This design was run with modified .lib files in place of the original ASAP7 PDK's. Gate delays, capacitances and power were changed (see the excerpt below), so these are not the results of the original ASAP7. The PDK's .lef, .gds and wire RC files are unchanged.

$ cat src/rtl/i2s_pkg.sv
// Shared types for the I2S slave transmitter: FSM states, channel tags and the
// tagged FIFO entry (sample data is stored MSB-justified in a fixed-width field).
package i2s_pkg;

  localparam int I2S_MAX_W = 32;

  typedef enum logic [1:0] {IDLE, SHIFT, PAD} state_e;

  typedef enum logic {CH_L = 1'b0, CH_R = 1'b1} chan_e;

  typedef struct packed {
    chan_e                tag;
    logic [I2S_MAX_W-1:0] data;
  } entry_t;

  function automatic chan_e flip_ch(input chan_e c);
    return (c == CH_L) ? CH_R : CH_L;
  endfunction

endpackage

$ cat src/rtl/i2s_tx_fifo.sv
// Synchronous FIFO of tagged samples. Pointers carry one extra wrap bit so full
// and empty are told apart without a separate counter.
module i2s_tx_fifo
  import i2s_pkg::*;
#(
  parameter int DEPTH = 4,
  localparam int AW = $clog2(DEPTH)
) (
  input  logic    Clk,
  input  logic    Rst_N,
  input  logic    push,
  input  logic    pop,
  input  entry_t  wr_entry,
  output entry_t  rd_entry,
  output logic    full,
  output logic    empty,
  output logic [AW:0] level
);

  entry_t      mem [DEPTH];
  logic [AW:0] wr_ptr;
  logic [AW:0] rd_ptr;

  always_ff @(posedge Clk) begin
    if (!Rst_N) begin
      wr_ptr <= '0;
      rd_ptr <= '0;
    end else begin
      if (push) wr_ptr <= wr_ptr + 1'b1;
      if (pop)  rd_ptr <= rd_ptr + 1'b1;
    end
  end

  // Storage is data-only: contents are don't-care until the pointers say otherwise.
  always_ff @(posedge Clk) begin
    if (push) mem[wr_ptr[AW-1:0]] <= wr_entry;
  end

  assign rd_entry = mem[rd_ptr[AW-1:0]];
  assign empty    = (wr_ptr == rd_ptr);
  assign full     = (wr_ptr[AW] != rd_ptr[AW]) && (wr_ptr[AW-1:0] == rd_ptr[AW-1:0]);
  assign level    = wr_ptr - rd_ptr;

endmodule

$ cat src/rtl/i2s_tx_serializer.sv
// I2S slave transmitter: buffers channel-tagged samples and shifts them out MSB
// first, one SCLK after each LRCLK transition, padding the rest of the slot with 0.
module i2s_tx_serializer
  import i2s_pkg::*;
#(
  parameter int WIDTH      = 16,
  parameter int SLOT_BITS  = 32,
  parameter int FIFO_DEPTH = 4,
  parameter int MONO       = 0
) (
  input  logic                                Clk,
  input  logic                                Rst_N,
  input  logic [WIDTH-1:0]                    Data_In,
  input  logic                                Valid_In,
  input  logic                                Lrclk_In,
  output logic                                Sd_Out,
  output logic                                Underrun,
  output logic                                Overflow,
  output logic [$clog2(FIFO_DEPTH+1)-1:0]     Fifo_Level
);

  localparam int              CNT_W    = $clog2(SLOT_BITS);
  localparam logic [CNT_W-1:0] LAST_BIT = CNT_W'(WIDTH - 1);
  localparam int              MSB      = I2S_MAX_W - 1;

  state_e               state_q, state_d;
  logic [CNT_W-1:0]     bit_cnt_q;
  logic [I2S_MAX_W-1:0] shift_q;
  logic [I2S_MAX_W-1:0] copy_q, copy_d;
  logic [I2S_MAX_W-1:0] load_word;
  logic                 lrclk_q;
  logic                 sd_q, und_q, ovf_q;
  chan_e                wr_tag_q;
  chan_e                channel;
  logic                 chan_start, slot_go, load, shift_en, starve;
  logic                 pop, push_ok, ovf_d;
  entry_t               head, wr_entry;
  logic                 fifo_full, fifo_empty;

  assign chan_start = (Lrclk_In != lrclk_q);
  assign channel    = chan_e'(Lrclk_In);
  assign push_ok    = Valid_In && (!fifo_full || pop);
  assign ovf_d      = Valid_In && fifo_full && !pop;
  assign wr_entry   = '{tag: wr_tag_q, data: I2S_MAX_W'(Data_In) << (I2S_MAX_W - WIDTH)};

  i2s_tx_fifo #(.DEPTH(FIFO_DEPTH)) u_fifo (
    .Clk      (Clk),
    .Rst_N    (Rst_N),
    .push     (push_ok),
    .pop      (pop),
    .wr_entry (wr_entry),
    .rd_entry (head),
    .full     (fifo_full),
    .empty    (fifo_empty),
    .level    (Fifo_Level)
  );

  // Slot start decision: which word (if any) to load and whether the FIFO pops.
  always_comb begin
    state_d   = state_q;
    load      = 1'b0;
    pop       = 1'b0;
    starve    = 1'b0;
    load_word = '0;
    copy_d    = copy_q;
    slot_go   = chan_start && ((state_q != IDLE) || (channel == CH_L));
    shift_en  = (state_q == SHIFT) && !slot_go && (bit_cnt_q != LAST_BIT);
    if (slot_go) begin
      state_d = SHIFT;
      load    = 1'b1;
      if (MONO != 0) begin
        if (channel == CH_R) begin
          load_word = copy_q;
        end else if (!fifo_empty) begin
          pop       = 1'b1;
          load_word = head.data;
          copy_d    = head.data;
        end else begin
          starve = 1'b1;
          copy_d = '0;
        end
      end else if (!fifo_empty && (head.tag == channel)) begin
        pop       = 1'b1;
        load_word = head.data;
      end else begin
        starve = 1'b1;
      end
    end else if ((state_q == SHIFT) && (bit_cnt_q == LAST_BIT)) begin
      state_d = PAD;
    end
  end

  always_ff @(posedge Clk) begin
    lrclk_q <= Lrclk_In;
    if (!Rst_N) begin
      state_q   <= IDLE;
      bit_cnt_q <= '0;
      sd_q      <= 1'b0;
      und_q     <= 1'b0;
      ovf_q     <= 1'b0;
      wr_tag_q  <= CH_L;
      copy_q    <= '0;
    end else begin
      state_q <= state_d;
      und_q   <= starve;
      ovf_q   <= ovf_d;
      copy_q  <= copy_d;
      if (push_ok && (MONO == 0)) wr_tag_q <= flip_ch(wr_tag_q);
      if (load) begin
        bit_cnt_q <= '0;
        sd_q      <= load_word[MSB];
      end else if (shift_en) begin
        bit_cnt_q <= bit_cnt_q + 1'b1;
        sd_q      <= shift_q[MSB];
      end else begin
        sd_q <= 1'b0;
      end
    end
  end

  // Shifter holds the bits still to be sent after the one currently on Sd_Out.
  always_ff @(posedge Clk) begin
    if (load)          shift_q <= load_word << 1;
    else if (shift_en) shift_q <= shift_q << 1;
  end

  assign Sd_Out   = sd_q;
  assign Underrun = und_q;
  assign Overflow = ovf_q;

endmodule

$ cat config.mk
export PLATFORM = asap7
export DESIGN_NAME = i2s_tx_serializer
export DESIGN_NICKNAME = d
export VERILOG_FILES = /design/src/rtl/i2s_pkg.sv /design/src/rtl/i2s_tx_fifo.sv /design/src/rtl/i2s_tx_serializer.sv
export SDC_FILE = /design/constraint.sdc
export NUM_CORES = 1
export LEC_CHECK = 0
export ABC_AREA = 1
export BC_NLDM_LIB_FILES = /design/modified/asap7sc7p5t_AO_RVT_FF_nldm_211120.lib /design/modified/asap7sc7p5t_INVBUF_RVT_FF_nldm_220122.lib /design/modified/asap7sc7p5t_OA_RVT_FF_nldm_211120.lib /design/modified/asap7sc7p5t_SIMPLE_RVT_FF_nldm_211120.lib /design/modified/asap7sc7p5t_SEQ_RVT_FF_nldm_220123.lib
export BUFFER_PORTS_ARGS = -buffer_cell BUFx4_ASAP7_75t_R
export CORE_UTILIZATION = 50
export CORNER = BC
export CTS_CLUSTER_DIAMETER = 15
export DETAILED_ROUTE_END_ITERATION = 12
export GPL_ROUTABILITY_DRIVEN = 0
export GPL_TIMING_DRIVEN = 0
export PLACE_DENSITY_LB_ADDON = 0.12
export SKIP_CTS_REPAIR_TIMING = 1
export SYNTH_ARGS = -nofsm -noshare
export SYNTH_HDL_FRONTEND = slang
export SYNTH_SLANG_ARGS = --single-unit
$ cat constraint.sdc
# times in ps, capacitances in fF
create_clock -name Clk -period 180 [get_ports Clk]
set_clock_uncertainty 15 [all_clocks]
set_input_delay 36 -clock Clk [delete_from_list [all_inputs] [get_ports Clk]]
set_output_delay 36 -clock Clk [all_outputs]
set_load 3 [all_outputs]
$ cat asap7_excerpts/config.mk
# Some lines of asap7/config.mk
# The design's config.mk overrides what is set with ?=.
export DONT_USE_CELLS          = *x1p*_ASAP7* *xp*_ASAP7*
export DONT_USE_CELLS          += SDF* ICG*
export IO_PLACER_H             ?= M4
export IO_PLACER_V             ?= M5
export PLACE_DENSITY ?= 0.60
export MIN_ROUTING_LAYER       ?= M2
export MIN_CLK_ROUTING_LAYER   ?= M4
export MAX_ROUTING_LAYER       ?= M7
$ cat asap7_excerpts/tech.lef
# Some lines of asap7/lef/asap7_tech_1x_201209.lef
LAYER M1
  TYPE ROUTING ;
  DIRECTION VERTICAL ;
  PITCH 0.036 ;
  WIDTH 0.018 ;
END M1
LAYER M2
  TYPE ROUTING ;
  DIRECTION HORIZONTAL ;
  WIDTH 0.018 ;
  PITCH 0.045 0.036 ;
END M2
LAYER M3
  TYPE ROUTING ;
  DIRECTION VERTICAL ;
  PITCH 0.036 ;
  WIDTH 0.018 ;
END M3
LAYER M4
  TYPE ROUTING ;
  DIRECTION HORIZONTAL ;
  PITCH 0.048 ;
  WIDTH 0.024 ;
END M4
LAYER M5
  TYPE ROUTING ;
  DIRECTION VERTICAL ;
  PITCH 0.048 ;
  WIDTH 0.024 ;
END M5
LAYER M6
  TYPE ROUTING ;
  DIRECTION HORIZONTAL ;
  PITCH 0.064 ;
  WIDTH 0.032 ;
END M6
LAYER M7
  TYPE ROUTING ;
  DIRECTION VERTICAL ;
  PITCH 0.064 ;
  WIDTH 0.032 ;
  TYPE ROUTING ;
  DIRECTION VERTICAL ;
END M7
# Some lines of asap7/lef/asap7sc7p5t_28_R_1x_220121a.lef
SITE asap7sc7p5t
  CLASS CORE ;
  SIZE 0.054 BY 0.270 ;
END asap7sc7p5t
$ cat asap7_excerpts/setRC.tcl
# Some lines of asap7/setRC.tcl
# kohm/um and fF/um, for estimates until the routed wires are extracted.
set_layer_rc -layer M2 -resistance 4.62311E-02 -capacitance 1.84542E-01
set_layer_rc -layer M3 -resistance 3.63251E-02 -capacitance 1.53955E-01
set_layer_rc -layer M4 -resistance 2.03083E-02 -capacitance 1.89434E-01
set_layer_rc -layer M5 -resistance 1.93005E-02 -capacitance 1.71593E-01
set_layer_rc -layer M6 -resistance 1.18619E-02 -capacitance 1.76146E-01
set_layer_rc -layer M7 -resistance 1.25311E-02 -capacitance 1.47030E-01
set_wire_rc -signal -resistance 3.23151E-02 -capacitance 1.73323E-01
set_wire_rc -clock -resistance 5.13971E-02 -capacitance 1.44549E-01
$ cat asap7_excerpts/modified/cells.lib
/* modified .lib (not the original values) */
/* Excerpt of the modified library that the flow read. Cells: for some kinds of gate, the type with
   the most total area after synthesis of run 1. Some cells of the worst setup path after synthesis
   of run 1 are included. Some of that path's arcs have their delay table, with only the index
   points near the path's slews and loads. Further tables are examples, with their first few index
   points only. All files have the units and conditions of the first. Everything else is left out.
   */
/* /design/modified/asap7sc7p5t_AO_RVT_FF_nldm_211120.lib (modified) */
library (asap7sc7p5t_AO_RVT_FF_nldm_211120) {
  delay_model : table_lookup;
  capacitive_load_unit (1,ff);
  leakage_power_unit : "1pW";
  time_unit : "1ps";
  voltage_unit : "1V";
  input_threshold_pct_fall : 50;
  input_threshold_pct_rise : 50;
  nom_voltage : 0.77;
  output_threshold_pct_fall : 50;
  output_threshold_pct_rise : 50;
  slew_lower_threshold_pct_fall : 10;
  slew_lower_threshold_pct_rise : 10;
  slew_upper_threshold_pct_fall : 90;
  slew_upper_threshold_pct_rise : 90;
  lu_table_template (delay_template_7x7_x1) {
    variable_1 : input_net_transition;
    variable_2 : total_output_net_capacitance;
  }
  power_lut_template (power_template_7x7_x1) {
    variable_1 : input_transition_time;
    variable_2 : total_output_net_capacitance;
  }
  cell (AO21x1_ASAP7_75t_R) {
    area : 0.08748;
    leakage_power () {
      value : 63.9718;
    }
    pin (Y) {
      direction : output;
      function : "(A1 * A2) + (B)";
      internal_power () {
        related_pin : "B";
        when : "(!A1 * !A2)";
        rise_power (power_template_7x7_x1) {
          index_1 ("5, 10");
          index_2 ("0.72, 1.44, 2.88");
          values ( \
            "0.0896854, 0.0939046, 0.0975636", \
            "0.085379, 0.0888509, 0.0926381" \
          );
        }
      }
    }
    pin (A1) {
      direction : input;
      capacitance : 0.638608;
      rise_capacitance : 0.638608;
      fall_capacitance : 0.629945;
    }
    pin (A2) {
      direction : input;
      capacitance : 0.653198;
      rise_capacitance : 0.653198;
      fall_capacitance : 0.653021;
    }
    pin (B) {
      direction : input;
      capacitance : 0.653497;
      rise_capacitance : 0.645623;
      fall_capacitance : 0.653497;
    }
  }
  cell (AOI211x1_ASAP7_75t_R) {
    area : 0.17496;
    pin (Y) {
      direction : output;
      function : "(!A1 * !B * !C) + (!A2 * !B * !C)";
      timing () {
        related_pin : "A2";
        timing_sense : negative_unate;
        timing_type : combinational;
        cell_fall (delay_template_7x7_x1) {
          index_1 ("5, 10, 20, 40");
          index_2 ("5.76, 11.52");
          values ( \
            "20.8618, 35.842", \
            "21.8181, 36.7014", \
            "23.7412, 38.6501", \
            "27.6629, 42.7344" \
          );
        }
      }
    }
    pin (A1) {
      direction : input;
      capacitance : 0.943243;
      rise_capacitance : 0.934313;
      fall_capacitance : 0.943243;
    }
    pin (A2) {
      direction : input;
      capacitance : 1.02691;
      rise_capacitance : 1.01062;
      fall_capacitance : 1.02691;
    }
    pin (B) {
      direction : input;
      capacitance : 1.00433;
      rise_capacitance : 0.987525;
      fall_capacitance : 1.00433;
    }
    pin (C) {
      direction : input;
      capacitance : 1.09147;
      rise_capacitance : 1.09147;
      fall_capacitance : 1.08977;
    }
  }
}
/* /design/modified/asap7sc7p5t_INVBUF_RVT_FF_nldm_220122.lib (modified) */
library (asap7sc7p5t_INVBUF_RVT_FF_nldm_211120) {
  lu_table_template (delay_template_7x7_x1) {
    variable_1 : input_net_transition;
    variable_2 : total_output_net_capacitance;
  }
  cell (BUFx2_ASAP7_75t_R) {
    area : 0.0729;
    leakage_power () {
      value : 76.5412;
    }
    pin (Y) {
      direction : output;
      function : "A";
    }
    pin (A) {
      direction : input;
      capacitance : 0.738614;
      rise_capacitance : 0.738614;
      fall_capacitance : 0.738184;
    }
  }
  cell (BUFx8_ASAP7_75t_R) {
    area : 0.17496;
    pin (Y) {
      direction : output;
      function : "A";
      timing () {
        related_pin : "A";
        timing_sense : positive_unate;
        timing_type : combinational;
        cell_fall (delay_template_7x7_x1) {
          index_1 ("10, 20");
          index_2 ("5.76, 11.52, 23.04");
          values ( \
            "15.1993, 17.2066, 20.521", \
            "17.8853, 19.885, 23.2029" \
          );
        }
      }
    }
    pin (A) {
      direction : input;
      capacitance : 1.2009;
      rise_capacitance : 1.2009;
      fall_capacitance : 1.20005;
    }
  }
  cell (INVx1_ASAP7_75t_R) {
    area : 0.04374;
    leakage_power () {
      value : 38.4871;
    }
    pin (Y) {
      direction : output;
      function : "!A";
      timing () {
        related_pin : "A";
        timing_sense : negative_unate;
        timing_type : combinational;
        cell_rise (delay_template_7x7_x1) {
          index_1 ("5, 10");
          index_2 ("0.72, 1.44");
          values ( \
            "4.32437, 5.96865", \
            "5.55498, 7.36882" \
          );
        }
      }
    }
    pin (A) {
      direction : input;
      capacitance : 0.676879;
      rise_capacitance : 0.676841;
      fall_capacitance : 0.676879;
    }
  }
}
/* /design/modified/asap7sc7p5t_OA_RVT_FF_nldm_211120.lib (modified) */
library (asap7sc7p5t_OA_RVT_FF_nldm_211120) {
  lu_table_template (delay_template_7x7_x1) {
    variable_1 : input_net_transition;
    variable_2 : total_output_net_capacitance;
  }
  power_lut_template (power_template_7x7_x1) {
    variable_1 : input_transition_time;
    variable_2 : total_output_net_capacitance;
  }
  cell (OAI21x1_ASAP7_75t_R) {
    area : 0.11664;
    leakage_power () {
      value : 66.8495;
    }
    pin (Y) {
      direction : output;
      function : "(!A1 * !A2) + (!B)";
      timing () {
        related_pin : "A1";
        timing_sense : negative_unate;
        timing_type : combinational;
        cell_rise (delay_template_7x7_x1) {
          index_1 ("5, 10");
          index_2 ("0.72, 1.44, 2.88");
          values ( \
            "4.95567, 6.20103, 8.61055", \
            "5.93419, 7.16001, 9.57691" \
          );
        }
      }
      internal_power () {
        related_pin : "B";
        when : "(!A1 * A2)";
        rise_power (power_template_7x7_x1) {
          index_1 ("5, 10, 20");
          index_2 ("0.72, 1.44");
          values ( \
            "0.327282, 0.33361", \
            "0.3197, 0.323518", \
            "0.31979, 0.322688" \
          );
        }
      }
    }
    pin (A1) {
      direction : input;
      capacitance : 1.30117;
      rise_capacitance : 1.30117;
      fall_capacitance : 1.28617;
    }
    pin (A2) {
      direction : input;
      capacitance : 1.13287;
      rise_capacitance : 1.13149;
      fall_capacitance : 1.13287;
    }
    pin (B) {
      direction : input;
      capacitance : 1.44783;
      rise_capacitance : 1.44718;
      fall_capacitance : 1.44783;
    }
  }
}
/* /design/modified/asap7sc7p5t_SIMPLE_RVT_FF_nldm_211120.lib (modified) */
library (asap7sc7p5t_SIMPLE_RVT_FF_nldm_250407) {
  lu_table_template (delay_template_7x7) {
    variable_1 : input_net_transition;
    variable_2 : total_output_net_capacitance;
  }
  cell (AND2x2_ASAP7_75t_R) {
    area : 0.08748;
    cell_leakage_power : 104.184;
    leakage_power () {
      value : 104.184;
    }
    pin (Y) {
      direction : output;
      function : "(A * B)";
      timing () {
        related_pin : "A";
        timing_sense : positive_unate;
        timing_type : combinational;
        cell_rise (delay_template_7x7) {
          index_1 ("5, 10, 20");
          index_2 ("1.44, 2.88");
          values ( \
            "10.8483, 12.7058", \
            "11.5723, 13.4281", \
            "12.8646, 14.7302" \
          );
        }
      }
    }
    pin (A) {
      direction : input;
      capacitance : 0.571182;
      rise_capacitance : 0.571182;
      fall_capacitance : 0.559778;
    }
    pin (B) {
      direction : input;
      capacitance : 0.582781;
      rise_capacitance : 0.5819;
      fall_capacitance : 0.582781;
    }
  }
  cell (FAx1_ASAP7_75t_R) {
    area : 0.20412;
    cell_leakage_power : 210.874;
    leakage_power () {
      value : 210.874;
    }
    pin (CON) {
      direction : output;
      function : "(!A * !B) + (!A * !CI) + (!B * !CI)";
      timing () {
        related_pin : "A";
        timing_sense : negative_unate;
        timing_type : combinational;
        cell_rise (delay_template_7x7) {
          index_1 ("5, 10");
          index_2 ("0.72, 1.44, 2.88");
          values ( \
            "14.6079, 18.539, 26.3148", \
            "16.0164, 19.9607, 27.7596" \
          );
        }
      }
    }
    pin (SN) {
      direction : output;
      function : "(A * B * !CI) + (A * !B * CI) + (!A * B * CI) + (!A * !B * !CI)";
    }
    pin (A) {
      direction : input;
      capacitance : 2.18631;
      rise_capacitance : 2.18631;
      fall_capacitance : 2.1843;
    }
    pin (B) {
      direction : input;
      capacitance : 2.39892;
      rise_capacitance : 2.39542;
      fall_capacitance : 2.39892;
    }
    pin (CI) {
      direction : input;
      capacitance : 1.76688;
      rise_capacitance : 1.76447;
      fall_capacitance : 1.76688;
    }
  }
  cell (NAND2x1_ASAP7_75t_R) {
    area : 0.08748;
    cell_leakage_power : 94.1994;
    leakage_power () {
      value : 94.1994;
    }
    pin (Y) {
      direction : output;
      function : "(!A) + (!B)";
      timing () {
        related_pin : "A";
        timing_sense : negative_unate;
        timing_type : combinational;
        cell_rise (delay_template_7x7) {
          index_1 ("5, 10, 20");
          index_2 ("0.72, 1.44, 2.88");
          values ( \
            "5.27336, 6.6349, 9.28152", \
            "6.38791, 7.75758, 10.4222", \
            "8.36012, 9.98981, 12.7595" \
          );
        }
      }
    }
    pin (A) {
      direction : input;
      capacitance : 1.56452;
      rise_capacitance : 1.56452;
      fall_capacitance : 1.5157;
    }
    pin (B) {
      direction : input;
      capacitance : 1.5668;
      rise_capacitance : 1.56446;
      fall_capacitance : 1.5668;
    }
  }
  cell (NOR2x1_ASAP7_75t_R) {
    area : 0.08748;
    cell_leakage_power : 47.7078;
    leakage_power () {
      value : 47.7078;
    }
    pin (Y) {
      direction : output;
      function : "(!A * !B)";
      timing () {
        related_pin : "A";
        timing_sense : negative_unate;
        timing_type : combinational;
        cell_fall (delay_template_7x7) {
          index_1 ("5, 10");
          index_2 ("0.72, 1.44");
          values ( \
            "4.87658, 6.12564", \
            "5.93221, 7.19362" \
          );
        }
      }
    }
    pin (A) {
      direction : input;
      capacitance : 1.27464;
      rise_capacitance : 1.23172;
      fall_capacitance : 1.27464;
    }
    pin (B) {
      direction : input;
      capacitance : 1.2919;
      rise_capacitance : 1.2919;
      fall_capacitance : 1.28961;
    }
  }
  cell (OR2x2_ASAP7_75t_R) {
    area : 0.08748;
    cell_leakage_power : 149.519;
    leakage_power () {
      value : 149.519;
    }
    pin (Y) {
      direction : output;
      function : "(A) + (B)";
      timing () {
        related_pin : "A";
        timing_sense : positive_unate;
        timing_type : combinational;
        cell_rise (delay_template_7x7) {
          index_1 ("5, 10, 20");
          index_2 ("1.44, 2.88, 5.76");
          values ( \
            "8.42738, 9.81701, 12.2667", \
            "9.3482, 10.7342, 13.1885", \
            "11.0837, 12.4696, 14.9174" \
          );
        }
      }
    }
    pin (A) {
      direction : input;
      capacitance : 0.849696;
      rise_capacitance : 0.831036;
      fall_capacitance : 0.849696;
    }
    pin (B) {
      direction : input;
      capacitance : 0.846622;
      rise_capacitance : 0.846622;
      fall_capacitance : 0.845777;
    }
  }
  cell (XOR2x2_ASAP7_75t_R) {
    area : 0.16038;
    cell_leakage_power : 179.801;
    leakage_power () {
      value : 179.801;
    }
    pin (Y) {
      direction : output;
      function : "(A * !B) + (!A * B)";
      timing () {
        related_pin : "A";
        timing_sense : non_unate;
        timing_type : combinational;
        cell_rise (delay_template_7x7) {
          index_1 ("5, 10, 20");
          index_2 ("1.44, 2.88");
          values ( \
            "12.909, 14.3537", \
            "13.729, 15.176", \
            "15.1551, 16.6033" \
          );
        }
      }
    }
    pin (A) {
      direction : input;
      capacitance : 1.16512;
      rise_capacitance : 1.0749;
      fall_capacitance : 1.16512;
    }
    pin (B) {
      direction : input;
      capacitance : 1.26564;
      rise_capacitance : 1.26564;
      fall_capacitance : 1.25798;
    }
  }
}
/* /design/modified/asap7sc7p5t_SEQ_RVT_FF_nldm_220123.lib (modified) */
library (asap7sc7p5t_SEQ_RVT_FF_nldm_220123) {
  lu_table_template (delay_template_7x7) {
    variable_1 : input_net_transition;
    variable_2 : total_output_net_capacitance;
  }
  power_lut_template (passive_power_template_7x1) {
    variable_1 : input_transition_time;
  }
  cell (DFFHQNx1_ASAP7_75t_R) {
    area : 0.2916;
    leakage_power () {
      value : 185.359;
    }
    pin (QN) {
      direction : output;
      function : "IQN";
      timing () {
        related_pin : "CLK";
        timing_sense : non_unate;
        timing_type : rising_edge;
        cell_fall (delay_template_7x7) {
          index_1 ("5, 10");
          index_2 ("2.88, 5.76, 11.52");
          values ( \
            "23.2767, 28.2383, 36.5137", \
            "24.1332, 29.0942, 37.3615" \
          );
        }
      }
    }
    pin (CLK) {
      direction : input;
      capacitance : 0.54811;
      rise_capacitance : 0.543321;
      fall_capacitance : 0.54811;
      internal_power () {
        when : "(!D * !QN)";
        fall_power (passive_power_template_7x1) {
          index_1 ("5, 10, 20");
          values ( \
            "0.598549, 0.593718, 0.589418" \
          );
        }
      }
    }
    pin (D) {
      direction : input;
      capacitance : 0.652417;
      rise_capacitance : 0.652417;
      fall_capacitance : 0.650219;
    }
    ff (IQN,IQNN) {
      clocked_on : "CLK";
      next_state : "!D";
    }
  }
}
(results with the modified .lib)
=== Word level (Yosys, flattened, before mapping) ===
Memory sizes are Yosys's and may differ from the RTL's. A register that Yosys moved wholly into a read port is not among the register bits.
Cells that the tools add are included.

* Bits in registers: 49
* Memory bits (writable): 68
* Bits of input ports: 20
* Output and inout bits: 6
* Logic and storage cells: 64
* Memories kept: 1

* Add/subtract/negate cells: 4
* Equal/unequal tests: 8
* Muxes and demuxes: 17
* Bitwise operators: 2
* Reduce and logical (&&, ||, !) cells: 21

{| class="wikitable"
|+ Memories
! name !! depth !! bits a word !! read ports !! clocked after Yosys merged registers in !! write ports !! RTL line !! source
|-
| u_fifo.mem || 4 || 17 || 1 || 1 || 1 || i2s_tx_fifo.sv:20 || <nowiki>entry_t mem [DEPTH];</nowiki>
|}

{| class="wikitable"
|+ Operators by type and width
! operator !! count
|-
| 32-bit two-way mux || 4
|-
| 1-bit two-way mux || 11
|-
| 1-bit logical AND || 9
|-
| 3-bit by 1-bit adder with 3-bit output (second input constant) || 2
|-
| 2-bit nonzero test || 3
|-
| 5-bit by 1-bit adder with 5-bit output (second input constant) || 1
|-
| 5-bit by 4-bit == test with 1-bit output (second input constant) || 1
|-
| 5-bit by 4-bit != test with 1-bit output (second input constant) || 1
|-
| 1-bit logical NOT || 4
|-
| 2-bit two-way mux || 2
|-
| 2-bit OR reduction || 2
|-
| 3-bit == test || 1
|-
| 3-bit subtractor || 1
|-
| 2-bit by 1-bit == test with 1-bit output (second input constant) || 1
|-
| 2-bit == test || 1
|-
| 1-bit logical OR || 2
|-
| 1-bit != test || 2
|-
| 1-bit inverter || 2
|-
| 2-bit AND reduction || 1
|-
| 1-bit == test || 1
|}

=== Logic depth before layout (Yosys ltp) ===
Gate-level depths: netlist of run 1.

* Depth after elaboration: 9
* Gate-level depth with buffers: 11
* Mapped depth without buffers: 9

=== Hierarchy ===
Synthesis of run 1 repeated with hierarchy kept, for this count alone.

* Cell total of the unflattened synthesis: 980
* Area, all modules: 128.989 µm²

{| class="wikitable"
|+ Modules (own cells, without submodules)
! module !! instances !! cells each !! area an instance (µm²) !! seq. area each (µm²)
|-
| i2s_tx_fifo || 1 || 740 || 96.942 || 40.824
|-
| i2s_tx_serializer || 1 || 240 || 32.047 || 12.539
|}

=== Least setup slack after synthesis of run 1 ===
OpenSTA, ideal clock, no wires.

* Path kind: flip-flop to flip-flop
* From: reg (tool-made name)
* To: mem u_fifo.mem[3][0] (netlist bit)
* Library setup time: 8.6 ps
* Arrival: 149.7 ps
* Required time: 156.4 ps
* Path slack: 6.7 ps
* Cell stages (with the launch flop): 10
* Buffers on the path: 2
* Clock period less this slack: 173.3 ps
* Cells stage by stage: DFFHQNx1 -> BUFx8 -> OAI21x1 -> NOR2x1 -> OAI21x1 -> AOI211x1 -> OAI21x1 -> BUFx4f -> OAI21x1 -> OAI21x1

{| class="wikitable"
|+ RTL lines
! element !! RTL line
|-
| end: declaration || i2s_tx_fifo.sv:20
|}

=== Worst setup path after layout of run 1 ===
* From: reg u_fifo.wr_ptr[0]
* To: out Fifo_Level[1]

* Longest elaborated chain between the ends: 1

{| class="wikitable"
|+ RTL lines
! element !! RTL line !! source
|-
| start: declaration || i2s_tx_fifo.sv:21 || <nowiki>logic [AW:0] wr_ptr;</nowiki>
|-
| start signal: assignment || i2s_tx_fifo.sv:29 || <nowiki>if (push) wr_ptr <= wr_ptr + 1'b1;</nowiki>
|-
| 3-bit subtractor || i2s_tx_fifo.sv:42 || <nowiki>assign level = wr_ptr - rd_ptr;</nowiki>
|-
| end: declaration || i2s_tx_serializer.sv:19 || <nowiki>output logic [$clog2(FIFO_DEPTH+1)-1:0] Fifo_Level</nowiki>
|}

Every way passes these cells.

=== Use of the excerpt's cells after synthesis of run 1 ===
{| class="wikitable"
|+ Instances and area
! cell !! count !! total area (µm²)
|-
| DFFHQNx1 || 103 || 30.035
|-
| OAI21x1 || 148 || 17.263
|-
| AO21x1 || 88 || 7.698
|-
| INVx1 || 115 || 5.030
|-
| NOR2x1 || 22 || 1.925
|-
| NAND2x1 || 19 || 1.662
|-
| BUFx2 || 17 || 1.239
|-
| AND2x2 || 9 || 0.787
|-
| XOR2x2 || 4 || 0.642
|-
| OR2x2 || 6 || 0.525
|-
| FAx1 || 1 || 0.204
|-
| AOI211x1 || 1 || 0.175
|-
| BUFx8 || 1 || 0.175
|-
| other types (17) || 60 || 7.246
|-
| total || 594 || 74.606
|}

=== Worst setup path after synthesis of run 1, arc by arc ===
OpenSTA, ideal clock, no wires.

* Path kind: flip-flop to flip-flop
* Clock arrival at the launching flip-flop: 0.0 ps

{| class="wikitable"
|+ Arcs
! cell !! pins !! transitions !! slew at the input (ps) !! load (fF) !! cell delay (ps)
|-
| DFFHQNx1 || CLK -> QN || rise -> fall || 0.0 || 3.09 || 22.8
|-
| BUFx8 || A -> Y || fall -> fall || 14.4 || 9.43 || 17.7
|-
| OAI21x1 || A2 -> Y || fall -> rise || 9.2 || 1.23 || 6.5
|-
| NOR2x1 || A -> Y || rise -> fall || 9.5 || 1.29 || 6.8
|-
| OAI21x1 || A1 -> Y || fall -> rise || 7.9 || 2.27 || 8.2
|-
| AOI211x1 || A2 -> Y || rise -> fall || 12.4 || 7.77 || 27.5
|-
| OAI21x1 || A2 -> Y || fall -> rise || 50.9 || 11.21 || 29.4
|-
| BUFx4f || A -> Y || rise -> rise || 47.6 || 11.31 || 21.1
|-
| OAI21x1 || A2 -> Y || rise -> fall || 16.0 || 1.45 || 6.2
|-
| OAI21x1 || B -> Y || fall -> rise || 10.5 || 0.65 || 3.7
|}

* Arrival: 149.7 ps
* Required time: 156.4 ps
* Path slack: 6.7 ps

(results with the modified .lib)
==> results.toml, run 1 <==
[status]
status = "complete, but fails checks"
violated_checks = "setup timing"

[clocking]
cts_tree = "built"
cts_root_buf = "BUFx4_ASAP7_75t_R"
clkLatencyLatePin_ps = 40
worst_setup_hold_path_clk_slew_ps = 18
cts_max_level = 3
clock_tree.buffer_depth = 2
cts_num_sinks = 103
cts-buffers-inserted = 9

[layout]
seqCellArea_um2 = 30.1
layout.nets = 695
multiInputGateArea_um2 = 36.6
n_antenna_cell = 0
postLayoutCellArea_um2 = 86.2
layout-drive-gt1-share_pct = 23.0
syn_to_final_growth_pct = 15.5
layout.core_utilization_pct = 59.7
n_fill_cell = 780

[synth]
synth_common_cells = "148 x OAI21x1_ASAP7_75t_R, 115 x INVx1_ASAP7_75t_R, 103 x DFFHQNx1_ASAP7_75t_R"
synth.yosys.seq_area_share_pct = 40.3
ys_top_cells_by_area = "DFFHQNx1_ASAP7_75t_R 40%, OAI21x1_ASAP7_75t_R 23%, AO21x1_ASAP7_75t_R 10%, INVx1_ASAP7_75t_R 6.7%, AOI22x1_ASAP7_75t_R 2.7%"
post-synth-top-area-fraction_pct = 40.3
yosys.cell_count.top_type = "OAI21x1_ASAP7_75t_R"
syn_avg_cell_area_um2 = 0.126
post_syn_instances = 594
asyncSetResetFlopFracSynth_pct = 0
post-synth-top-area-cell = "DFFHQNx1_ASAP7_75t_R"
mappedNetlistArea_um2 = 74.6
netlist-cell-type-count = 30
syn_nets = 615
synth_top_flop_cell = "DFFHQNx1_ASAP7_75t_R"
synth.ff_latch_count = 103
yosysWarningCount = 1

[timing]
slew_at_the_pin_closest_to_its_max_slew_limit_ps = 68.2
finalSetupViolations = 1
timing_max_transition_violations_final = 0
slew-limit-headroom_pct = 78.7
fin_ws_ps = -8.28
rsz0062_at_grt = "yes"
final.setup.tns_ps = -8.28
fin_hold_ws_ps = 3.78
min_period_over_period_pct = 105
timing.final.crit_period_ps = 188
number_of_hold_violations_in_the_final_report = 0
clock.fmax_mhz = 5310

[place]
numPortBuffers = 25
place_ws_ps = -33.6
dpl_cell_area_um2 = 79.7
dp.final_hpwl_um = 1070

[power_and_ir_drop]
share_clk_of_total_power_pct = 18.5
netSwitchingPower_uw = 1000
swShare_pct = 40.6
power_leakage_uw = 0.0516
pwr_density_cell_nw_per_um2 = 28700
comb_pwr_share_pct = 34.0
irDropWorstVdd_v = 0.00672
internal-power_uw = 1470
seq_power_share_pct = 47.4

[global_routing]
grt_start_max_net_pins = 16
grt_remaining_overflow = 0
grt_first_pass_wirelength_um = 2360
gr-usage-all-layers_pct = 9.60
grt_pass1_vias = 4683

[routing]
vias_per_cell = 6.88
drt-pass1-iter-count = 4
initialDrtViolationCount = 63
via_count = 5275
drc = 0
postRouteWirelength_um = 1530
wire_per_inst_um = 2.00
ant_nets = 0

[floorplanning]
design.die.area_um2 = 202
die_y_um = 14.2
start_util_pct = 51.7
io_pins = 26
dieWidth_um = 14.2
fp.coreArea_um2 = 144
placement_rows = 44

[setup_path]
critical_path.endpoint_type = "output port"
crit_end = "Fifo_Level[1]"
setup.worst_path.class = "reg2out"
worst-r2r-setup-slack_ps = 2
cp.arrival_ps = 137
cp_max_fo = 3
timing.rr.end = "u_fifo.mem[3][12]$_DFFE_PP_"
worst_r2r_path_depth = 11
startpoint = "u_fifo.wr_ptr[0]$_SDFFE_PN0P_"
startpoint_type = "flip-flop"
critPathRequiredTime_ps = 129

[hold_path]
timing.hold.worst.class = "in2reg"

[run]
cap_viol_max_count = 0
==> worst min-delay path by stage <==
stage | startpoint | to | cells after the start
floorplan | shift_q[19]$_DFFE_PP_ | shift_q[19]$_DFFE_PP_ | 1
CTS | Lrclk_In | lrclk_q$_DFF_P_ | 1
finish | Data_In[0] | u_fifo.mem[3][0]$_DFFE_PP_ | 3
global placement | shift_q[18]$_DFFE_PP_ | shift_q[18]$_DFFE_PP_ | 1
global route | Data_In[0] | u_fifo.mem[3][0]$_DFFE_PP_ | 3
detailed placement | shift_q[19]$_DFFE_PP_ | shift_q[19]$_DFFE_PP_ | 1
==> per-layer routing <==
metal / track usage [%] / wire (um) / share of wire, % / vias to the layer above
M1: - / - / - / 2092
M2: 22.7 / 622 / 41 / 2917
M3: 19.1 / 763 / 50 / 230
M4: 2.04 / 110 / 7.2 / 36
M5: 2.78 / 37 / 2.4 / 0
M6: 0 / 0 / 0 / 0
M7: 0 / 0 / 0 / -
==> through the flow <==
stage / power [uW] / std cells
after floorplan: 1900 / 594
after global placement: 1990 / 707
final: 2470 / 767
after global routing: 2560 / 767
after CTS: 2440 / 723
after detailed placement: 2000 / 707
==> area by class of cell <==
| class | count | share of cell area (%) |
|---|---|---|
| repair buffers | 69 | 7.73 |
| clock buffers | 14 | 2.01 |
| flip-flops and latches | 103 | 34.9 |
| clock inverters | 2 | 0.135 |
| inverters | 118 | 6.17 |
| multi-input cells | 342 | 42.5 |
| plain buffers | 31 | 3.57 |
| well taps | 88 | 2.98 |
==> cells by family (layout without fill, tap and decap cells) <==
| logic type | Yosys count | in the layout | share of synthesized area (%) |
|---|---|---|---|
| xor gates and xnor gates | 7 | 7 | 1.50 |
| adders and majority gates | 1 | 1 | 0.274 |
| and+or+nand+nor | 68 | 68 | 8.25 |
| buffers and inverters | 149 | 234 | 11.0 |
| AOI/OAI and AO/OA | 266 | 266 | 38.7 |
| DFF | 103 | 103 | 40.3 |
==> power groups by stage <==
stage / Combinational, uW / Sequential, uW / Clock, uW
2_1_floorplan: 719 / 1190 / 0
3_3_place_gp: 791 / 1200 / 0
5_1_grt: 888 / 1190 / 488
4_1_cts: 806 / 1170 / 462
3_5_place_dp: 804 / 1200 / 0
6_report: 842 / 1170 / 458
==> cell usage in the layout (no fill, tap or decap) <==
master                Yosys  routed
AOI211x1_ASAP7_75t_R      1       1
BUFx3_ASAP7_75t_R         1      36
OA21x2_ASAP7_75t_R        3       3
INVx8_ASAP7_75t_R         0       1
NAND2x1_ASAP7_75t_R      19      15
AND3x1_ASAP7_75t_R        8       8
FAx1_ASAP7_75t_R          1       1
AOI21x1_ASAP7_75t_R       9       9
NOR2x2_ASAP7_75t_R        1       1
BUFx8_ASAP7_75t_R         1       3
OAI21x1_ASAP7_75t_R     148     148
OR3x4_ASAP7_75t_R         1       1
BUFx4_ASAP7_75t_R         0      32
OA211x2_ASAP7_75t_R       1       1
BUFx4f_ASAP7_75t_R       10       9
AOI22x1_ASAP7_75t_R      14      14
DFFHQNx2_ASAP7_75t_R      0       4
AND2x2_ASAP7_75t_R        9       9
BUFx2_ASAP7_75t_R        17      21
BUFx6f_ASAP7_75t_R        2      12
XOR2x2_ASAP7_75t_R        4       4
INVx3_ASAP7_75t_R         0       1
NAND3x1_ASAP7_75t_R       1       1
INVx2_ASAP7_75t_R         2       4
NOR2x1_ASAP7_75t_R       22      22
INVx1_ASAP7_75t_R       115     114
AO21x1_ASAP7_75t_R       88      88
BUFx10_ASAP7_75t_R        0       1
OR2x2_ASAP7_75t_R         6       6
XNOR2x2_ASAP7_75t_R       3       3
DFFHQNx1_ASAP7_75t_R    103      99
NAND2x2_ASAP7_75t_R       0       4
AO32x1_ASAP7_75t_R        1       1
AO22x1_ASAP7_75t_R        1       1
OR5x1_ASAP7_75t_R         1       1
==> registers in the layout, indices dropped and copies added, names as in the netlist, 2 cells and up, named ones only <==
signal / count
state_q: 2
u_fifo.mem: 68
u_fifo.rd_ptr: 3
shift_q: 15
bit_cnt_q: 5
u_fifo.wr_ptr: 3
==> critical path, stage by stage (launching register included) <==
cell and delay (ps):
DFFHQNx2_ASAP7_75t_R 27, INVx2_ASAP7_75t_R 6, OR2x2_ASAP7_75t_R 11, FAx1_ASAP7_75t_R 33, INVx1_ASAP7_75t_R 10, BUFx4f_ASAP7_75t_R 11
Power figures use the tool's default switching activity.
==> run 2, diff against run 1 <==
Settings changed: CELL_PAD_IN_SITES_DETAIL_PLACEMENT set to 0, CELL_PAD_IN_SITES_GLOBAL_PLACEMENT set to 2, CORE_UTILIZATION 50 to 37.
(results with the modified .lib)
==> run 2 against run 1 <==
  * The run still ends with setup timing unresolved
  * Clock-buffer cell count decreased by 4
  * Via count is 0.49% lower
  * Die area grew 30%
  * Cell count is 3.0% higher
  * Total power down 1.9%
  * Hold slack better by 0.22 ps
  * Wire length increased by 14%
  * Core utilization fell by 16 points
  * Sequential share of layout area fell by 0.35 points
  * Non-clock buffer count increased by 8
  * Register-to-register slack about the same
  * Sequential cell count did not move
  * Largest power group unchanged
  * Highest routed layer unchanged
==> results.toml, run 2 (synthesized netlist as in run 1, its figures left out) <==
[timing]
number_of_hold_violations_in_the_final_report = 0
timing.final.crit_period_ps = 186
slew_at_the_pin_closest_to_its_max_slew_limit_ps = 69.2
timing_max_transition_violations_final = 0
finalSetupViolations = 1
final.setup.tns_ps = -6.31
fin_hold_ws_ps = 4.00
fin_ws_ps = -6.31
slew-limit-headroom_pct = 78.4
rsz0062_at_grt = "yes"
clock.fmax_mhz = 5370
min_period_over_period_pct = 104

[routing]
via_count = 5249
initialDrtViolationCount = 67
drt-pass1-iter-count = 3
postRouteWirelength_um = 1750
vias_per_cell = 6.64
wire_per_inst_um = 2.22
ant_nets = 0
drc = 0

[layout]
syn_to_final_growth_pct = 16.6
finalNonFillerCells = 790
most_common_cell_after_layout_fill_and_taps_aside = "OAI21x1_ASAP7_75t_R"
largest_reg_flops = 68
layout.nets = 705
n_antenna_cell = 0
layout-drive-gt1-share_pct = 23.6
most-common-layout-cells = "148 x OAI21x1_ASAP7_75t_R, 113 x INVx1_ASAP7_75t_R, 100 x DFFHQNx1_ASAP7_75t_R"
postLayoutCellArea_um2 = 87.0

[floorplanning]
die_y_um = 16.2
io_pins = 26
start_util_pct = 37.6
placement_rows = 52
dieWidth_um = 16.2
design.die.area_um2 = 262
fp.coreArea_um2 = 199

[setup_path]
startpoint = "u_fifo.wr_ptr[0]$_SDFFE_PN0P_"
critical-path-top-delay-family = "adder cells"
cp.buffers_inverters = 3
rr_startpoint = "u_fifo.wr_ptr[0]$_SDFFE_PN0P_"
setup.worst_path.class = "reg2out"
critical_path.endpoint_type = "output port"
cp_max_fo = 4
cp.arrival_ps = 135
crit_slowest_cell = "FAx1_ASAP7_75t_R"
startpoint_type = "flip-flop"
critPathRequiredTime_ps = 129
max_stage_delay_ps = 31
crit_path_cell_trace = "INVx3 > OR2x2 > FAx1 > INVx1 > BUFx4f"

[global_routing]
grtUsagem2_pct = 18.9
gr-usage-all-layers_pct = 7.95
global_route.peak_usage_layer = "M2"
grt_pass1_vias = 4604
m3_usage_pct = 16.1
grt_remaining_overflow = 0
grt_start_max_net_pins = 15
grt_first_pass_wirelength_um = 2540
gr-usage-m4_pct = 1.78

[hold_path]
timing.hold.worst.class = "in2reg"
worst_hold_startpoint = "Data_In[12]"

[power_and_ir_drop]
pwr_density_cell_nw_per_um2 = 27900
post-layout-total-power_uw = 2430
power_leakage_uw = 0.0521
irDropWorstVdd_v = 0.00619

[status]
violated_checks = "setup timing"
status = "complete, but fails checks"

[clocking]
cts-buffers-inserted = 9
clkLatencyLatePin_ps = 40
cts_max_level = 3
cts_root_buf = "BUFx4_ASAP7_75t_R"
cts_tree = "built"
cts_num_sinks = 103
clock_tree.buffer_depth = 2
worst_setup_hold_path_clk_slew_ps = 20

[run]
cap_viol_max_count = 0

[place]
dp.final_hpwl_um = 1180
numPortBuffers = 25
dpl_cell_area_um2 = 80.2
placed_cells = 723
==> run 2: final timing paths <==
path	end	slack (ps)	cells past startpoint
max	Fifo_Level[1]	-6	5
min	u_fifo.mem[3][12]$_DFFE_PP_	4	3
max reg2reg	u_fifo.mem[0][16]$_DFFE_PP_	2	11
min reg2reg	shift_q[21]$_DFFE_PP_	5	1
==> run 2: worst register-to-register path, delay by kind of cell (launching register included) <==
family          cells  stage delay [ps]
buf+inv             3               45
simple gates        4               40
compound gates      3               29
flops               1               29
xor+xnor            1               15
==> run 2: layout make-up <==
type / instances / area (um^2)
Fill cell: 1069 / 112
Tap cell: 104 / 3.03
Clock buffer: 10 / 1.06
Clock inverter: 3 / 0.160
Timing Repair Buffer: 77 / 7.44
Multi-Input combinational cell: 344 / 36.8
Buffer: 31 / 3.09
Sequential cell: 103 / 30.1
Inverter: 118 / 5.31
==> run 2: metal layers <==
| metal | wire (um) | up-vias |
|---|---|---|
| M1 | - | 2111 |
| M2 | 765 | 2938 |
| M3 | 859 | 180 |
| M4 | 97 | 20 |
| M5 | 28 | 0 |
| M6 | 0 | 0 |
| M7 | 0 | - |
==> run 2: report_power, final <==
group          leakage [uW]  total (uW)  internal (uW)  switching [uW]
Combinational        0.0311         865            286             579
Sequential           0.0202        1170           1040             136
Clock              0.000814         388           96.6             292
==> run 2: per-stage QoR <==
| stage | setup WS [ps] | utilization (%) |
|---|---|---|
| floorplan | 6.67 | - |
| global placement | -37.6 | 40.4 |
| detailed placement | -37.8 | 40.4 |
| CTS | -23.1 | 41.0 |
| global route | -13.3 | 43.8 |
| finish | -6.31 | 43.8 |
==> run 3, diff against run 2 <==
Settings changed: GPL_TIMING_DRIVEN 0 to unset, REMOVE_ABC_BUFFERS set to 1, SETUP_SLACK_MARGIN set to 50.0.
(results with the modified .lib)
==> run 3 against run 2 <==
  * The flow still finishes with violations (setup timing)
  * Global-route usage is 0.43 points lower
  * Clock power is 20% higher
  * Sequential cell count stayed put
  * Die area stayed put
  * Register-to-register slack better by 6 ps
  * Maximum frequency is 3.3% lower
  * Hold slack worse by 1.0 ps
  * Wire length is 2.1% lower
  * Sequential power hardly changed
  * Total power is 4.3% higher
==> results.toml, run 3 (synthesized netlist as in run 1, its figures left out) <==
[floorplanning]
fp.coreArea_um2 = 199
io_pins = 26
design.die.area_um2 = 262
start_util_pct = 37.6
die_y_um = 16.2
placement_rows = 52
dieWidth_um = 16.2

[setup_path]
worst-r2r-setup-slack_ps = 9
worst_r2r_path_depth = 11
setup.worst_path.class = "reg2out"
startpoint_type = "flip-flop"
rr_startpoint = "u_fifo.rd_ptr[0]$_SDFFE_PN0P_"
startpoint = "u_fifo.rd_ptr[0]$_SDFFE_PN0P_"
timing.rr.end = "u_fifo.mem[0][6]$_DFFE_PP_"
critPathRequiredTime_ps = 129
critical_path.endpoint_type = "output port"
cp_max_fo = 3
cp.arrival_ps = 142
crit_end = "Fifo_Level[1]"

[layout]
most-common-layout-cells = "148 x OAI21x1_ASAP7_75t_R, 111 x INVx1_ASAP7_75t_R, 99 x DFFHQNx1_ASAP7_75t_R"
postLayoutCellArea_um2 = 90.5
most_common_cell_after_layout_fill_and_taps_aside = "OAI21x1_ASAP7_75t_R"
syn_to_final_growth_pct = 21.3
layout.core_utilization_pct = 45.6
layout.nets = 697
finalNonFillerCells = 785
layout-drive-gt1-share_pct = 24.8
largest_reg_flops = 68
n_antenna_cell = 0

[global_routing]
grt_pass1_vias = 4548
gr-usage-all-layers_pct = 7.53
grt_remaining_overflow = 0
grt_first_pass_wirelength_um = 2450
grt_start_max_net_pins = 33

[clocking]
cts_num_sinks = 103
cts_max_level = 3
worst_setup_hold_path_clk_slew_ps = 19
cts-buffers-inserted = 9
cts_root_buf = "BUFx4_ASAP7_75t_R"
clkLatencyLatePin_ps = 41
clock_tree.buffer_depth = 2
cts_tree = "built"

[timing]
number_of_hold_violations_in_the_final_report = 0
fin_ws_ps = -12.7
slew-limit-headroom_pct = 79.5
min_period_over_period_pct = 107
clock.fmax_mhz = 5190
rsz0062_at_grt = "yes"
finalSetupViolations = 2
timing.final.crit_period_ps = 193
fin_hold_ws_ps = 2.96
timing_max_transition_violations_final = 0
slew_at_the_pin_closest_to_its_max_slew_limit_ps = 65.5

[routing]
ant_nets = 0
drc = 0
wire_per_inst_um = 2.18
postRouteWirelength_um = 1710
initialDrtViolationCount = 41
vias_per_cell = 6.61
via_count = 5186
drt-pass1-iter-count = 3

[power_and_ir_drop]
irDropWorstVdd_v = 0.00566
pwr_density_cell_nw_per_um2 = 28000
power_leakage_uw = 0.0562

[hold_path]
timing.hold.worst.class = "in2reg"

[place]
dpl_cell_area_um2 = 80.8
dp.final_hpwl_um = 1070
placed_cells = 726
numPortBuffers = 25

[status]
status = "complete, but fails checks"
violated_checks = "setup timing"

[run]
cap_viol_max_count = 0
==> run 3: worst min-delay path by stage <==
stage                           from                           to  slack [ps]  cells after the start
2_1_floorplan  shift_q[18]$_DFFE_PP_        shift_q[18]$_DFFE_PP_           4                      1
3_3_place_gp   shift_q[19]$_DFFE_PP_        shift_q[19]$_DFFE_PP_           5                      1
3_5_place_dp   shift_q[29]$_DFFE_PP_        shift_q[29]$_DFFE_PP_           5                      1
4_1_cts                     Lrclk_In              lrclk_q$_DFF_P_         -12                      1
5_1_grt                  Data_In[14]  u_fifo.mem[0][14]$_DFFE_PP_           2                      3
6_report                  Data_In[4]   u_fifo.mem[2][4]$_DFFE_PP_           3                      3
==> run 3: worst max-delay path, cell delays in order (launching register included) <==
cell and delay (ps):
DFFHQNx1_ASAP7_75t_R 23, BUFx3_ASAP7_75t_R 12, OR2x2_ASAP7_75t_R 11, FAx1_ASAP7_75t_R 33, INVx1_ASAP7_75t_R 10, BUFx4f_ASAP7_75t_R 11
==> run 3: report_power, final <==
| part | switching, uW | internal (uW) |
|---|---|---|
| clock network | 325 | 139 |
| registers | 138 | 1040 |
| logic | 585 | 308 |
==> run 3: layout make-up <==
class | instances | area, um^2
clock buffers | 11 | 1.41
clock inverters | 5 | 0.350
fillers | 1051 | 108
inverters | 118 | 5.35
multi-input cells | 342 | 37.2
flip-flops and latches | 103 | 30.1
well taps | 104 | 3.03
repair buffers | 102 | 13.1
==> run 3: layer usage <==
layer | GRT usage (%) | routed length [um] | up-vias
M1 | - | - | 2096
M2 | 18.4 | 759 | 2894
M3 | 15.0 | 837 | 173
M4 | 1.63 | 93 | 23
M5 | 1.54 | 22 | 0
M6 | 0 | 0 | 0
M7 | 0 | 0 | -
==> run 3: through the flow <==
step,TNS (ps),worst slack (ps),power [uW]
floorplan,-12869,-173,1880
global placement,0,10.1,2010
detailed placement,0,8.29,2020
CTS,-44.7,-25.7,2470
global route,-29.5,-19.9,2630
finish,-16.4,-12.7,2530
